[src/rtl/cpu_types_pkg.sv]
// Shared CPU types: machine word, instruction-cache address view and frame.
// Field widths follow the default instruction-cache geometry.
package cpu_types_pkg;

    localparam int WORD_W       = 32;
    localparam int ICACHE_SETS  = 16;
    localparam int ICACHE_IDX_W = $clog2(ICACHE_SETS);
    localparam int ICACHE_TAG_W = WORD_W - ICACHE_IDX_W - 2;

    typedef logic [WORD_W-1:0] word_t;

    // Fetch address as seen by the instruction cache.
    typedef struct packed {
        logic [ICACHE_TAG_W-1:0] tag;
        logic [ICACHE_IDX_W-1:0] idx;
        logic [1:0]              bytoff;
    } icachef_t;

    // One direct-mapped frame: a single instruction word.
    typedef struct packed {
        logic                    valid;
        logic [ICACHE_TAG_W-1:0] tag;
        word_t                   data;
    } icache_frame_t;

    function automatic icachef_t split_iaddr(input word_t a);
        return icachef_t'(a);
    endfunction

endpackage

[src/rtl/icache_if.sv]
// Cache interface: datapath fetch port and memory-controller read port.
// master = the cache itself, slave = datapath plus memory controller.
interface icache_if;
    import cpu_types_pkg::*;

    logic  imemREN;
    word_t imemaddr;
    logic  ihit;
    word_t imemload;

    logic  iREN;
    word_t iaddr;
    logic  iwait;
    word_t iload;

    modport master (
        input  imemREN, imemaddr, iwait, iload,
        output ihit, imemload, iREN, iaddr
    );

    modport slave (
        output imemREN, imemaddr, iwait, iload,
        input  ihit, imemload, iREN, iaddr
    );

endinterface

[src/rtl/icache.sv]
// Direct-mapped, read-only instruction cache, one word per frame.
// Hits return in the request cycle; misses stall in MISS until memory answers.
module icache
    import cpu_types_pkg::*;
#(
    parameter int SETS = ICACHE_SETS
) (
    input  logic     CLK,
    input  logic     nRST,
    icache_if.master cif
);

    typedef enum logic {
        IDLE,
        MISS
    } state_t;

    // The address and frame layouts come from the shared package.
    if (SETS != ICACHE_SETS) begin : g_geom_check
        $error("icache: SETS must equal ICACHE_SETS");
    end

    state_t                  r_state;
    state_t                  w_next;
    word_t                   r_miss_addr;
    logic [SETS-1:0]         r_valid;
    logic [ICACHE_TAG_W-1:0] r_tag  [SETS];
    word_t                   r_data [SETS];

    icachef_t      w_req;
    icachef_t      w_fill_addr;
    icache_frame_t w_frame;
    logic          w_hit;
    logic          w_fill;
    logic          w_latch;
    logic          w_unused_ok;

    assign w_req       = split_iaddr(cif.imemaddr);
    assign w_fill_addr = split_iaddr(r_miss_addr);
    assign w_unused_ok = ^{w_req.bytoff, w_fill_addr.bytoff};

    assign w_frame = '{
        valid: r_valid[w_req.idx],
        tag:   r_tag[w_req.idx],
        data:  r_data[w_req.idx]
    };

    assign w_hit = cif.imemREN
                 & w_frame.valid
                 & (w_frame.tag == w_req.tag);

    // State and the address of the outstanding miss.
    always_ff @(posedge CLK or posedge nRST) begin
        if (nRST) begin
            r_state     <= IDLE;
            r_miss_addr <= '0;
        end else begin
            r_state <= w_next;
            if (w_latch) begin
                r_miss_addr <= cif.imemaddr;
            end
        end
    end

    // Valid bits: the only frame state that reset clears.
    always_ff @(posedge CLK or posedge nRST) begin
        if (nRST) begin
            r_valid <= '0;
        end else if (w_fill) begin
            r_valid[w_fill_addr.idx] <= 1'b1;
        end
    end

    // Tag and data arrays: written on fill, overwriting any previous line.
    always_ff @(posedge CLK) begin
        if (w_fill) begin
            r_tag[w_fill_addr.idx]  <= w_fill_addr.tag;
            r_data[w_fill_addr.idx] <= cif.iload;
        end
    end

    // Next state, hit response and memory request.
    always_comb begin
        w_next       = r_state;
        w_fill       = 1'b0;
        w_latch      = 1'b0;
        cif.ihit     = 1'b0;
        cif.imemload = '0;
        cif.iREN     = 1'b0;
        cif.iaddr    = '0;
        unique case (r_state)
            IDLE: begin
                if (w_hit) begin
                    cif.ihit     = 1'b1;
                    cif.imemload = w_frame.data;
                end else if (cif.imemREN) begin
                    w_latch = 1'b1;
                    w_next  = MISS;
                end
            end
            MISS: begin
                cif.iREN  = 1'b1;
                cif.iaddr = r_miss_addr;
                if (!cif.iwait) begin
                    w_fill = 1'b1;
                    w_next = IDLE;
                end
            end
            default: w_next = IDLE;
        endcase
    end

endmodule

[src/flat_wrapper.sv]
// flat-port wrapper written by rule: the top's interface ports become plain ports
module icache_flat import cpu_types_pkg::*;
#(
    parameter int SETS = ICACHE_SETS
)
  (CLK, nRST, cif_imemREN, cif_imemaddr, cif_iwait, cif_iload, cif_ihit, cif_imemload, cif_iREN, cif_iaddr);
  icache_if cif_i ();
  input  logic CLK;
  input  logic nRST;
  input wire logic [$bits(cif_i.imemREN)-1:0] cif_imemREN;
  input wire logic [$bits(cif_i.imemaddr)-1:0] cif_imemaddr;
  input wire logic [$bits(cif_i.iwait)-1:0] cif_iwait;
  input wire logic [$bits(cif_i.iload)-1:0] cif_iload;
  output wire logic [$bits(cif_i.ihit)-1:0] cif_ihit;
  output wire logic [$bits(cif_i.imemload)-1:0] cif_imemload;
  output wire logic [$bits(cif_i.iREN)-1:0] cif_iREN;
  output wire logic [$bits(cif_i.iaddr)-1:0] cif_iaddr;
  assign cif_i.imemREN = cif_imemREN;
  assign cif_i.imemaddr = cif_imemaddr;
  assign cif_i.iwait = cif_iwait;
  assign cif_i.iload = cif_iload;
  assign cif_ihit = cif_i.ihit;
  assign cif_imemload = cif_i.imemload;
  assign cif_iREN = cif_i.iREN;
  assign cif_iaddr = cif_i.iaddr;
  icache #(.SETS(SETS)) u_core (.CLK(CLK), .nRST(nRST), .cif(cif_i));
endmodule
[config.mk]
export PLATFORM = ihp-sg13g2
export DESIGN_NAME = icache_flat
export DESIGN_NICKNAME = d
export VERILOG_FILES = /design/src/rtl/cpu_types_pkg.sv /design/src/rtl/icache_if.sv /design/src/rtl/icache.sv /design/src/flat_wrapper.sv
export SDC_FILE = /design/constraint.sdc
export NUM_CORES = 1
export LEC_CHECK = 0
export BUFFER_PORTS_ARGS = -buffer_cell sg13g2_buf_2
export CAP_MARGIN = 20
export CORE_MARGIN = 20
export CORE_UTILIZATION = 55
export CTS_BUF_LIST = sg13g2_buf_4 sg13g2_buf_8
export CTS_CLUSTER_SIZE = 8
export DETAILED_ROUTE_END_ITERATION = 8
export PLACE_DENSITY = 0.75
export SLEW_MARGIN = 20
export SYNTH_ARGS = -nofsm -noshare
export SYNTH_HDL_FRONTEND = slang
export SYNTH_SLANG_ARGS = --single-unit
[constraint.sdc]
create_clock -name CLK -period 2.45 [get_ports CLK]
set_input_delay 0.1225 -clock CLK [delete_from_list [all_inputs] [get_ports CLK]]
set_output_delay 0.1225 -clock CLK [all_outputs]
set_load 0.005 [all_outputs]
---- After elaboration in Yosys (flattened, before gate mapping) ----
Memories as Yosys holds them, arrays and structs flattened.
Index checks and enable logic that the tools add are counted.
operators by class
  bitwise operators ....................... 4
  muxes and demuxes ....................... 19
  $lt $le $gt $ge ......................... 3
  divide/modulo/power cells ............... 0
  $add $sub $neg .......................... 0
  reduce and logical (&&, ||, !) cells .... 1
  multiply operators ...................... 0
  shift operators ......................... 0
  equal/unequal tests ..................... 1
operator list
  cell                                                                           number
  32-bit two-way mux                                                             3
  26-bit == test                                                                 1
  16-bit bitwise OR                                                              1
  1-bit two-way mux                                                              13
  4-bit by 5-bit less-than comparator with 1-bit output (second input constant)  2
  1-bit binary-select mux with 4-bit select                                      1
  1-bit demux with 4-bit select                                                  1
  4-bit by 1-bit >= comparator with 1-bit output (second input constant)         1
  1-bit bitwise AND                                                              2
  1-bit one-hot mux with 2 select lines                                          1
  1-bit logical AND                                                              1
  1-bit inverter                                                                 1
word-level totals
  output and inout port bits .............. 66
  memories kept ........................... 2
  ROM bits ................................ 0
  latch bits .............................. 0
  word-level logic and storage cells ...... 33
  input port bits ......................... 68
  flip-flop bits (word level) ............. 49
  memory bits (writable) .................. 928
memories
  memory         words  bits a word  rd ports  clocked after Yosys merged registers in  wr ports  line          source
  u_core.r_data  16     32           1         0                                        1         icache.sv:28  word_t r_data [SETS];
  u_core.r_tag   16     26           1         0                                        1         icache.sv:27  logic [ICACHE_TAG_W-1:0] r_tag [SETS];

---- Depth between registers and ports, before layout ----
Gate-level depths: netlist (run 1).
  depth in word-level cells ............... 6
  gate-level depth with buffers ........... 15
  mapped depth without buffers ............ 9

---- Worst setup path after synthesis (run 1) ----
Ideal clock, no wire load.
  path kind ............................... input port to flip-flop
  from .................................... input port cif_imemaddr[4]
  to ...................................... register u_core.r_miss_addr[4]
  arrival time ............................ 1.673 ns
  setup time .............................. 0.124 ns
  required time ........................... 2.326 ns
  stages on the path ...................... 14
  setup slack ............................. 0.653 ns
  cell sequence ........................... buf_8 > buf_16 > buf_16 > mux2_1 > mux4_1 > xor2_1 > a221oi_1 > nand4_1 > nor3_2 > nand4_1 > nand3_1 > buf_8 > buf_16 > mux2_1
between the ends
  cells in the longest elaborated chain, start to end .. 6
RTL lines
  item                                                        line                source
  start: declaration                                          flat_wrapper.sv:11  input wire logic [$bits(cif_i.imemaddr)-1:0] cif_imemaddr;
  branches (longest 6 deep; another with memory 16 x 26 bit)  --
  end signal: assignment                                      icache.sv:60        r_miss_addr <= cif.imemaddr;
  end: declaration                                            icache.sv:25        word_t r_miss_addr;
Several ways; the timed one is not identified. The select of a mux whose other input is x is not followed.
A chain may end at the register's enable or synchronous reset.

---- Final worst setup path (run 1) ----
  from .................................... memory u_core.r_tag[11][19] (netlist name)
  to ...................................... output port cif_imemload[20]
between the ends
  cells in the longest elaborated chain, start to end .. 5
RTL lines
  item                line                source
  start: declaration  icache.sv:27
  memory 16 x 26 bit  --
  26-bit == test      icache.sv:50        & (w_frame.tag == w_req.tag);
  1-bit bitwise AND   icache.sv:50
  32-bit two-way mux  icache.sv:93        if (w_hit) begin
  32-bit two-way mux  icache.sv:91        unique case (r_state)
  end: declaration    flat_wrapper.sv:15  output wire logic [$bits(cif_i.imemload)-1:0] cif_imemload;
Every way passes these cells.

==> results of run 1 <==
where the power goes:
group | total, µW | internal (µW) | switching [µW]
Sequential | 32800 | 30500 | 2300
Clock | 9460 | 5340 | 4120
Combinational | 8180 | 5540 | 2640
layout make-up:
class / count / share of cell area [%]
multi-input combinational: 1592 / 32.4
inverter: 9 / 0.0561
sequential: 977 / 49.4
clock inverter: 2 / 0.0243
clock buffer: 177 / 4.31
timing repair buffer: 669 / 6.94
tie: 928 / 6.95
cells in the final DEF, fill, tap and decap left out:
master,instances
inv_8,1
buf_8,202
nor4_1,3
dlygate4sd3_1,60
nand3_1,7
nor4_2,5
buf_4,17
nor2b_2,21
nand2_1,13
o21ai_1,23
and2_1,37
or2_1,6
nand2b_1,28
nand4_1,6
dfrbpq_1,974
nand2b_2,1
nor3_1,3
dfrbpq_2,3
nand2_2,1
mux2_1,1064
xnor2_1,28
and3_1,2
a221oi_1,7
a22oi_1,10
xor2_1,26
buf_16,12
inv_1,9
nor3_2,1
nor2_1,36
inv_4,1
nor2b_1,18
a21oi_1,9
buf_1,367
tiehi,928
nor2_2,1
mux4_1,235
buf_2,188
or4_1,1
Yosys cell counts, drive strengths merged:
master and number:
inv 9, nor3 4, xor2 26, xnor2 28
a221oi 7, nor2 37, mux4 235, and2 37
nand2b 29, nand2 14, o21ai 23, and3 2
mux2 1064, nand4 6, dfrbpq 977, or4 1
tiehi 1, buf 339, nor4 8, a22oi 10
nand3 7, nor2b 39, or2 6, a21oi 9
worst max path at each step:
stage	startpoint	endpoint	cells after the start
3_3_place_gp	cif_imemaddr[4]	cif_imemload[2]	18
3_5_place_dp	cif_imemaddr[2]	cif_imemload[3]	16
4_1_cts	u_core.r_tag[3][19]$_DFFE_PP_	cif_imemload[26]	16
5_1_grt	u_core.r_tag[11][19]$_DFFE_PP_	cif_imemload[20]	16
6_report	u_core.r_tag[11][19]$_DFFE_PP_	cif_imemload[20]	16
2_1_floorplan	cif_imemaddr[4]	u_core.r_miss_addr[4]$_DFFE_PP0P_	14
state kept, by name (all words and copies together) (netlist names):
name,count
u_core.r_tag,416
u_core.r_state,1
u_core.r_miss_addr,32
u_core.r_data,512
u_core.r_valid,16
through the flow:
step | instances | TNS [ns]
6_report | 4354 | -1.40
5_1_grt | 4354 | -11.64
4_1_cts | 4352 | -4.88
3_5_place_dp | 4112 | -0.387
3_3_place_gp | 4112 | -0.245
2_1_floorplan | 3845 | 0
routing by layer:
metal / global-route usage [%] / share of wire (%) / up-vias
Metal3: 18.2 / 47 / 247
Metal4: 0.0386 / 1.3 / 5
Metal2: 25.2 / 52 / 12000
Metal1: - / - / 13600
Metal5: 0 / 0.027 / -
timing repair:
action                     in CTS  in global routing
gates resized for setup         2                 32
pin swaps                       1                  0
setup buffers                   1                  2
hold buffers                   60                  0
hold endpoints to repair      244                  0
setup endpoints to repair      33                 33
worst max-delay path: stages, from the launching register on:
cell and delay [ns]:
dfrbpq_2 0.19, mux2_1 0.12, mux4_1 0.21, xor2_1 0.11, buf_4 0.10, a221oi_1 0.13, buf_2 0.11, nand4_1 0.16
nor3_2 0.09, nand4_1 0.09, buf_2 0.11, nand2b_2 0.11, buf_8 0.10, buf_16 0.09, buf_2 0.08, nor2b_1 0.06
buf_2 0.09
cell families (layout without fill, tap and decap cells):
| kind of cell | count (synthesis) | after routing | synth area share, % |
|---|---|---|---|
| multiplexers | 1299 | 1299 | 34.2 |
| other | 1 | 928 | 0.00879 |
| buffers and inverters | 348 | 857 | 4.14 |
| AND/OR/NAND/NOR | 190 | 190 | 2.11 |
| flip-flops | 977 | 977 | 58.0 |
| AO/OA/AOI/OAI | 49 | 49 | 0.606 |
| XOR/XNOR | 54 | 54 | 0.949 |
==> results.toml, run 1 <==
[finish]
final_area_um2 = 96900
multi_input_area_um2 = 31400
area_delta_synth_final_pct = 17.4
final_util_pct = 65.6
nets = 4417
seq_area_um2 = 47900
drive_above_1_share_pct = 10.4
nFillCells = 6421
antenna_cells = 0

[synthesis]
synth.top_cell.area_share_pct = 58.0
ys_ff_latch = 977
synth_cell_types = 33
synth_largest_area_cell = "dfrbpq_1"
synth_area_leaders = "dfrbpq_1, mux2_1, mux4_1"
yosys_warnings = 1
synthCells = 2918
avgSynthCellArea_um2 = 28.3
ys_seq_area_share_pct = 58.0
netlist_area_um2 = 82600

[status]
outcome = "complete, but fails checks"
violations = "fanout limit, setup timing"

[drt]
drtIter0Drc = 977
vias = 25900
drc = 0
dr_wl_metal3_mm = 71.5
ant_nets = 0
wire_per_inst_um = 35.2
firstDrtPassIters = 5
detail_route.wirelength_mm = 153
vias_per_cell = 5.94
wl_metal2_mm = 79.7
wl_metal4_mm = 2.03

[place]
post_dp_cell_area_um2 = 91500
io_buffers = 133
post-place-ws_ns = -0.0504
place_congestion = 0.488
hpwl_mm = 115

[grt]
grt.overflow.total = 0
grt_max_degree = 17
grt_pass1_wl_mm = 226
grt_pass1_vias = 28600
antenna_found_initial = 0
track_usage_pct = 10.7

[timing]
worstMarginPinSlew_ns = 0.522
whs_ns = 0.0837
drv_fanout = 1
rsz0062_at_grt = "yes"
slew_headroom_pct = 79.2
min_period_ns = 2.53
finalHoldViolations = 0
period_share_pct = 103
finalMaxSlewViolations = 0
finalSetupViolations = 29
final.setup_skew_ns = 0.0127
max_freq_mhz = 396
setup_ws_ns = -0.0754

[clock_tree]
numCtsBuffers = 172
clock_sinks = 977
clk_pin_slew_ns = 0.03
h-tree-depth = 5
cts_tree = "built"
cts.root.buffer_cell = "buf_8"
clk_latency_ns = 0.45
cts.path.max_buffers = 4

[floorplan]
dieWidth_um = 427
initial_core_util_pct = 55.9
core_um2 = 148000
tap_cells = 0
die_area_um2 = 183000
rows = 101
ios = 134
fp.dieH_um = 427

[setup_path]
required_ns = 2.33
reg2reg_depth = 14
setup.worst_path.end_class = "primary output"
rrSetupSlack_ns = 0.43
r2r_end = "u_core.r_miss_addr[11]$_DFFE_PP0P_"
rr_startpoint = "u_core.r_tag[11][19]$_DFFE_PP_"
worstPathArrival_ns = 2.40
critical_path_class = "register to primary output"
cp-start-kind = "register"
crit_path_max_fanout = 7

[power]
finalPower_uw = 50400
ir_drop_mv = 9.52
leakage_uw = 3.88
powerDensity_nw_per_um2 = 520

[run]
cap_viol_max_count = 0

[min_path]
whs_endpoint = "u_core.r_data[3][12]$_DFFE_PP_"
worstHoldPathType = "input port to register"
hold_start = "cif_iload[12]"
hold_depth = 3
No activity file was read; power rests on OpenSTA's default activity.
==> run 2: changes to the inputs <==
--- a/config.mk
+++ b/config.mk
@@ -13,6 +13,7 @@
 export CTS_CLUSTER_SIZE = 8
 export DETAILED_ROUTE_END_ITERATION = 8
 export PLACE_DENSITY = 0.75
+export SKIP_CTS_REPAIR_TIMING = 1
 export SLEW_MARGIN = 20
 export SYNTH_ARGS = -nofsm -noshare
 export SYNTH_HDL_FRONTEND = slang
==> run 2 against run 1 <==
The run still ends with fanout limit, setup timing unresolved. Combinational power hardly changed. Flip-flop and latch count stayed put. Final cell count hardly changed. Via count is 0.18% lower. Sequential share of layout area is 0.059 points higher. Global-route usage hardly changed. Total power hardly changed. Non-clock buffer count is 2 lower. Largest power group unchanged.
==> results.toml, run 2 (synthesis results as in run 1) <==
[finish]
antenna_cells = 0
final_util_pct = 65.6
top_register = "u_core.r_data"
nets = 4415
layout_common_cells = "mux2_1, dfrbpq_1, tiehi"
final_area_um2 = 96800
drive_above_1_share_pct = 10.3
reg.largest.list = "u_core.r_data x512, u_core.r_tag x416, u_core.r_miss_addr x32"
fin_cells = 4352
final_common_cell = "mux2_1"
area_delta_synth_final_pct = 17.3
largest_reg_flops = 512

[timing]
setup_ws_ns = -0.0947
slew_headroom_pct = 79.1
max_freq_mhz = 393
finalSetupViolations = 29
final.setup_skew_ns = 0.0122
rsz0062_at_grt = "yes"
finalHoldViolations = 0
final.setup.tns_ns = -2.11
period_share_pct = 104
finalMaxSlewViolations = 0
worstMarginPinSlew_ns = 0.525
drv_fanout = 1
min_period_ns = 2.54

[power]
p_clk_share_pct = 18.8
powerDensity_nw_per_um2 = 521
p_comb_share_pct = 16.2
leakage_uw = 3.88
swShare_pct = 18.0
ir_drop_mv = 9.53
seqPwrFrac_pct = 65.0
power.internal_uw = 41400
finalPower_uw = 50400
switchingPower_uw = 9070

[setup_path]
cp-start-kind = "register"
critical_path_class = "register to primary output"
required_ns = 2.33
crit_path_max_fanout = 8
reg2reg_depth = 14
critPathSlowestCell = "mux4_1"
cp_common_cell = "buf_2"
worstPathArrival_ns = 2.42
crit_chain = "mux2_1 -> mux4_1 -> xor2_1 -> buf_4 -> a221oi_1 -> buf_2 -> nand4_1 -> nor3_2 -> nand4_1 -> buf_2 -> nand2b_2 -> buf_8 -> buf_8 -> nor2b_1 -> buf_2"
max_stage_delay_ns = 0.21
setup.worst_path.end_class = "primary output"

[drt]
wire_per_inst_um = 35.2
firstDrtPassIters = 4
wl_metal4_mm = 1.64
detail_route.wirelength_mm = 153
ant_nets = 0
vias_per_cell = 5.93
drtIter0Drc = 942
vias = 25800
wl_metal2_mm = 79.8
drc = 0
dr_wl_metal3_mm = 71.6

[place]
hpwl_mm = 115
place_congestion = 0.488
post_dp_cell_area_um2 = 91500
io_buffers = 133
dp.cells = 4112

[clock_tree]
clk_latency_ns = 0.45
clock_sinks = 977
numCtsBuffers = 172
cts.path.max_buffers = 4
h-tree-depth = 5
cts.root.buffer_cell = "buf_8"
cts_tree = "built"
clk_pin_slew_ns = 0.03

[floorplan]
die_area_um2 = 183000
initial_core_util_pct = 55.9
ios = 134
rows = 101
dieWidth_um = 427
tap_cells = 0
core_um2 = 148000
fp.dieH_um = 427

[status]
violations = "fanout limit, setup timing"
outcome = "complete, but fails checks"

[grt]
grt.overflow.total = 0
grt_max_degree = 17
track_usage_pct = 10.7
grt_pass1_wl_mm = 226
antenna_found_initial = 0
grt_pass1_vias = 28300

[min_path]
hold_depth = 3
worstHoldPathType = "input port to register"

[run]
cap_viol_max_count = 0
## run 2: layout make-up
class / instances / area [µm²]
clock inverter: 2 / 23.6
sequential: 977 / 47900
fill: 6434 / 50900
tie: 928 / 6740
multi-input combinational: 1592 / 31400
clock buffer: 177 / 4170
inverter: 9 / 54.4
timing repair buffer: 667 / 6620
## run 2: worst paths after layout
path	endpoint	slack [ns]	startpoint
worst min register to register	u_core.r_valid[1]$_DFFE_PP0P_	0.28	u_core.r_valid[1]$_DFFE_PP0P_
worst min-delay path	u_core.r_data[3][12]$_DFFE_PP_	0.08	cif_iload[12]
min in group asynchronous	u_core.r_miss_addr[26]$_DFFE_PP0P_	0.41	nRST
worst max-delay path	cif_imemload[12]	-0.09	u_core.r_tag[11][19]$_DFFE_PP_
worst max register to register	u_core.r_miss_addr[11]$_DFFE_PP0P_	0.41	u_core.r_tag[11][19]$_DFFE_PP_
max in group asynchronous	u_core.r_miss_addr[7]$_DFFE_PP0P_	1.32	nRST
## run 2: power groups by stage
| stage | combinational (µW) | clock, µW | sequential [µW] |
|---|---|---|---|
| 5_1_grt | 8850 | 10100 | 33200 |
| 3_5_place_dp | 8000 | 0 | 33000 |
| 2_1_floorplan | 6730 | 0 | 32000 |
| 3_3_place_gp | 7860 | 0 | 32900 |
| 4_1_cts | 8090 | 9490 | 32800 |
| 6_report | 8180 | 9460 | 32800 |
## run 2: metrics by stage
stage	setup slack, ns	hold WS (ns)
after detailed placement	-0.0504	0.275
after CTS	-0.297	-0.194
after floorplan	0.653	0.254
final	-0.0947	0.0840
after global placement	-0.0326	0.272
after global routing	-0.405	0.0340
## run 2: routing by layer
layer / track usage [%] / share of wire (%) / vias to the layer above
Metal1: - / - / 13600
Metal2: 25.1 / 52 / 12000
Metal3: 18.2 / 47 / 224
Metal4: 0.0386 / 1.1 / 3
Metal5: 0 / 0.020 / -
## run 2: critical path, delay by kind of cell, from the launching register on
family                    cells  cell delay [ns]
buffers and inverters         6             0.65
and+or+nand+nor               5             0.57
muxes                         2             0.33
DFF                           1             0.19
AOI/OAI and AO/OA             1             0.14
xor gates and xnor gates      1             0.11
==> run 3: changes to the inputs <==
--- a/config.mk
+++ b/config.mk
@@ -8,11 +8,10 @@
 export BUFFER_PORTS_ARGS = -buffer_cell sg13g2_buf_2
 export CAP_MARGIN = 20
 export CORE_MARGIN = 20
-export CORE_UTILIZATION = 55
+export CORE_UTILIZATION = 44
 export CTS_BUF_LIST = sg13g2_buf_4 sg13g2_buf_8
 export CTS_CLUSTER_SIZE = 8
 export DETAILED_ROUTE_END_ITERATION = 8
-export PLACE_DENSITY = 0.75
 export SKIP_CTS_REPAIR_TIMING = 1
 export SLEW_MARGIN = 20
 export SYNTH_ARGS = -nofsm -noshare
==> constraint.sdc (replaced) <==
create_clock -name CLK -period 2.2 [get_ports CLK]
set_input_delay 0.11 -clock CLK [delete_from_list [all_inputs] [get_ports CLK]]
set_output_delay 0.11 -clock CLK [all_outputs]
set_load 0.005 [all_outputs]
==> run 3 against run 2 <==
The run still ends with fanout limit, setup timing unresolved. Critical path depth fell by 1. Flip-flop and latch count did not move. Total power rose by 12%. Final cell count rose by 0.55%.
==> results.toml, run 3 (synthesis results as in run 1) <==
[status]
outcome = "complete, but fails checks"
violations = "fanout limit, setup timing"

[clock_tree]
clock_sinks = 977
cts.root.buffer_cell = "buf_8"
h-tree-depth = 5
cts.path.max_buffers = 4
clk_latency_ns = 0.46
clk_pin_slew_ns = 0.03
cts_tree = "built"
numCtsBuffers = 172

[finish]
largest_reg_flops = 512
final_util_pct = 52.5
area_delta_synth_final_pct = 17.6
top_register = "u_core.r_data"
nFillCells = 9517
final_common_cell = "mux2_1"
layout_common_cells = "mux2_1, dfrbpq_1, tiehi"
antenna_cells = 0
drive_above_1_share_pct = 10.9
reg.largest.list = "u_core.r_data x512, u_core.r_tag x416, u_core.r_miss_addr x32"
nets = 4438
final_area_um2 = 97100

[timing]
finalHoldViolations = 0
max_freq_mhz = 373
rsz0062_at_grt = "yes"
final.setup_skew_ns = 0.0147
whs_ns = 0.139
slew_headroom_pct = 78.8
worstMarginPinSlew_ns = 0.531
drv_fanout = 1
finalMaxSlewViolations = 0
setup_ws_ns = -0.479
final.setup.tns_ns = -14.23
period_share_pct = 122
finalSetupViolations = 33
min_period_ns = 2.68

[floorplan]
dieWidth_um = 473
tap_cells = 0
core_um2 = 185000
initial_core_util_pct = 44.6
ios = 134
die_area_um2 = 224000
rows = 113
fp.dieH_um = 473

[grt]
antenna_found_initial = 0
track_usage_pct = 9.06
grt_max_degree = 17
grt_pass1_vias = 28500
grt_pass1_wl_mm = 231
grt.overflow.total = 0

[setup_path]
r2r_end = "u_core.r_miss_addr[16]$_DFFE_PP0P_"
reg2reg_depth = 14
crit_path_max_fanout = 8
setup.worst_path.end_class = "primary output"
critical_path_class = "register to primary output"
crit_start = "u_core.r_tag[11][19]$_DFFE_PP_"
required_ns = 2.09
rrSetupSlack_ns = 0.07
cp-start-kind = "register"
worstPathArrival_ns = 2.57
rr_startpoint = "u_core.r_tag[11][19]$_DFFE_PP_"

[place]
io_buffers = 133
place_congestion = 0.478
post_dp_cell_area_um2 = 91800
hpwl_mm = 117

[drt]
vias_per_cell = 5.86
wire_per_inst_um = 36.3
vias = 25700
firstDrtPassIters = 5
ant_nets = 0
drtIter0Drc = 1102
drc = 0
detail_route.wirelength_mm = 159

[power]
ir_drop_mv = 6.66
powerDensity_nw_per_um2 = 579
finalPower_uw = 56200
leakage_uw = 6.16

[min_path]
worstHoldPathType = "input port to asynchronous set/reset pin"

[run]
cap_viol_max_count = 0
==> run 3: changes by cell type in the layout (fill, tap and decap cells not counted), moves of 11 or more <==
cell     delta
nor2b_1    +18
buf_4      +11
buf_2      +31
buf_1      -22
nor2b_2    -18
==> run 3: stage by stage <==
stage | cells | setup slack, ns
after global placement | 4131 | -0.561
after CTS | 4311 | -0.771
after floorplan | 3845 | 0.415
final | 4376 | -0.479
after global routing | 4376 | -0.811
after detailed placement | 4131 | -0.552
==> run 3: metal layers <==
metal	GRT usage (%)	routed length, µm	up-vias
Metal1	-	-	13600
Metal2	21.0	82700	11800
Metal3	15.7	74700	187
Metal4	0	1230	0
Metal5	0	0	-
==> run 3: layout make-up <==
cell class                      count  area (µm²)  share of cell area, %
Tie cell                          928        6740                   6.94
Sequential cell                   977       47900                   49.3
Inverter                            9        54.4                 0.0560
Timing Repair Buffer              690        6970                   7.18
Multi-Input combinational cell   1592       31300                   32.2
Clock inverter                      3        23.6                 0.0243
Clock buffer                      177        4170                   4.30
==> run 3: how the worst max path moves through the flow <==
stage | end | slack [ns]
after global placement | cif_imemload[5] | -0.56
after CTS | cif_imemload[4] | -0.77
final | cif_imemload[28] | -0.48
after floorplan | u_core.r_miss_addr[4]$_DFFE_PP0P_ | 0.42
after global routing | cif_imemload[27] | -0.81
after detailed placement | cif_imemload[4] | -0.55
==> run 3: worst max-delay path: stages (launching register included) <==
cell      delay [ns]
dfrbpq_1        0.18
mux2_1          0.13
mux4_1          0.20
xor2_1          0.10
buf_4           0.10
a221oi_1        0.13
buf_2           0.12
nand4_1         0.15
nor3_2          0.12
nand4_1         0.18
buf_2           0.13
nand2b_2        0.14
buf_8           0.14
nor2b_1         0.16
buf_2           0.13
==> run 3: report_power, final <==
group          internal, µW  switching (µW)
Sequential            33900            2520
Combinational          6190            2970
Clock                  5940            4660
Total                 46100           10200
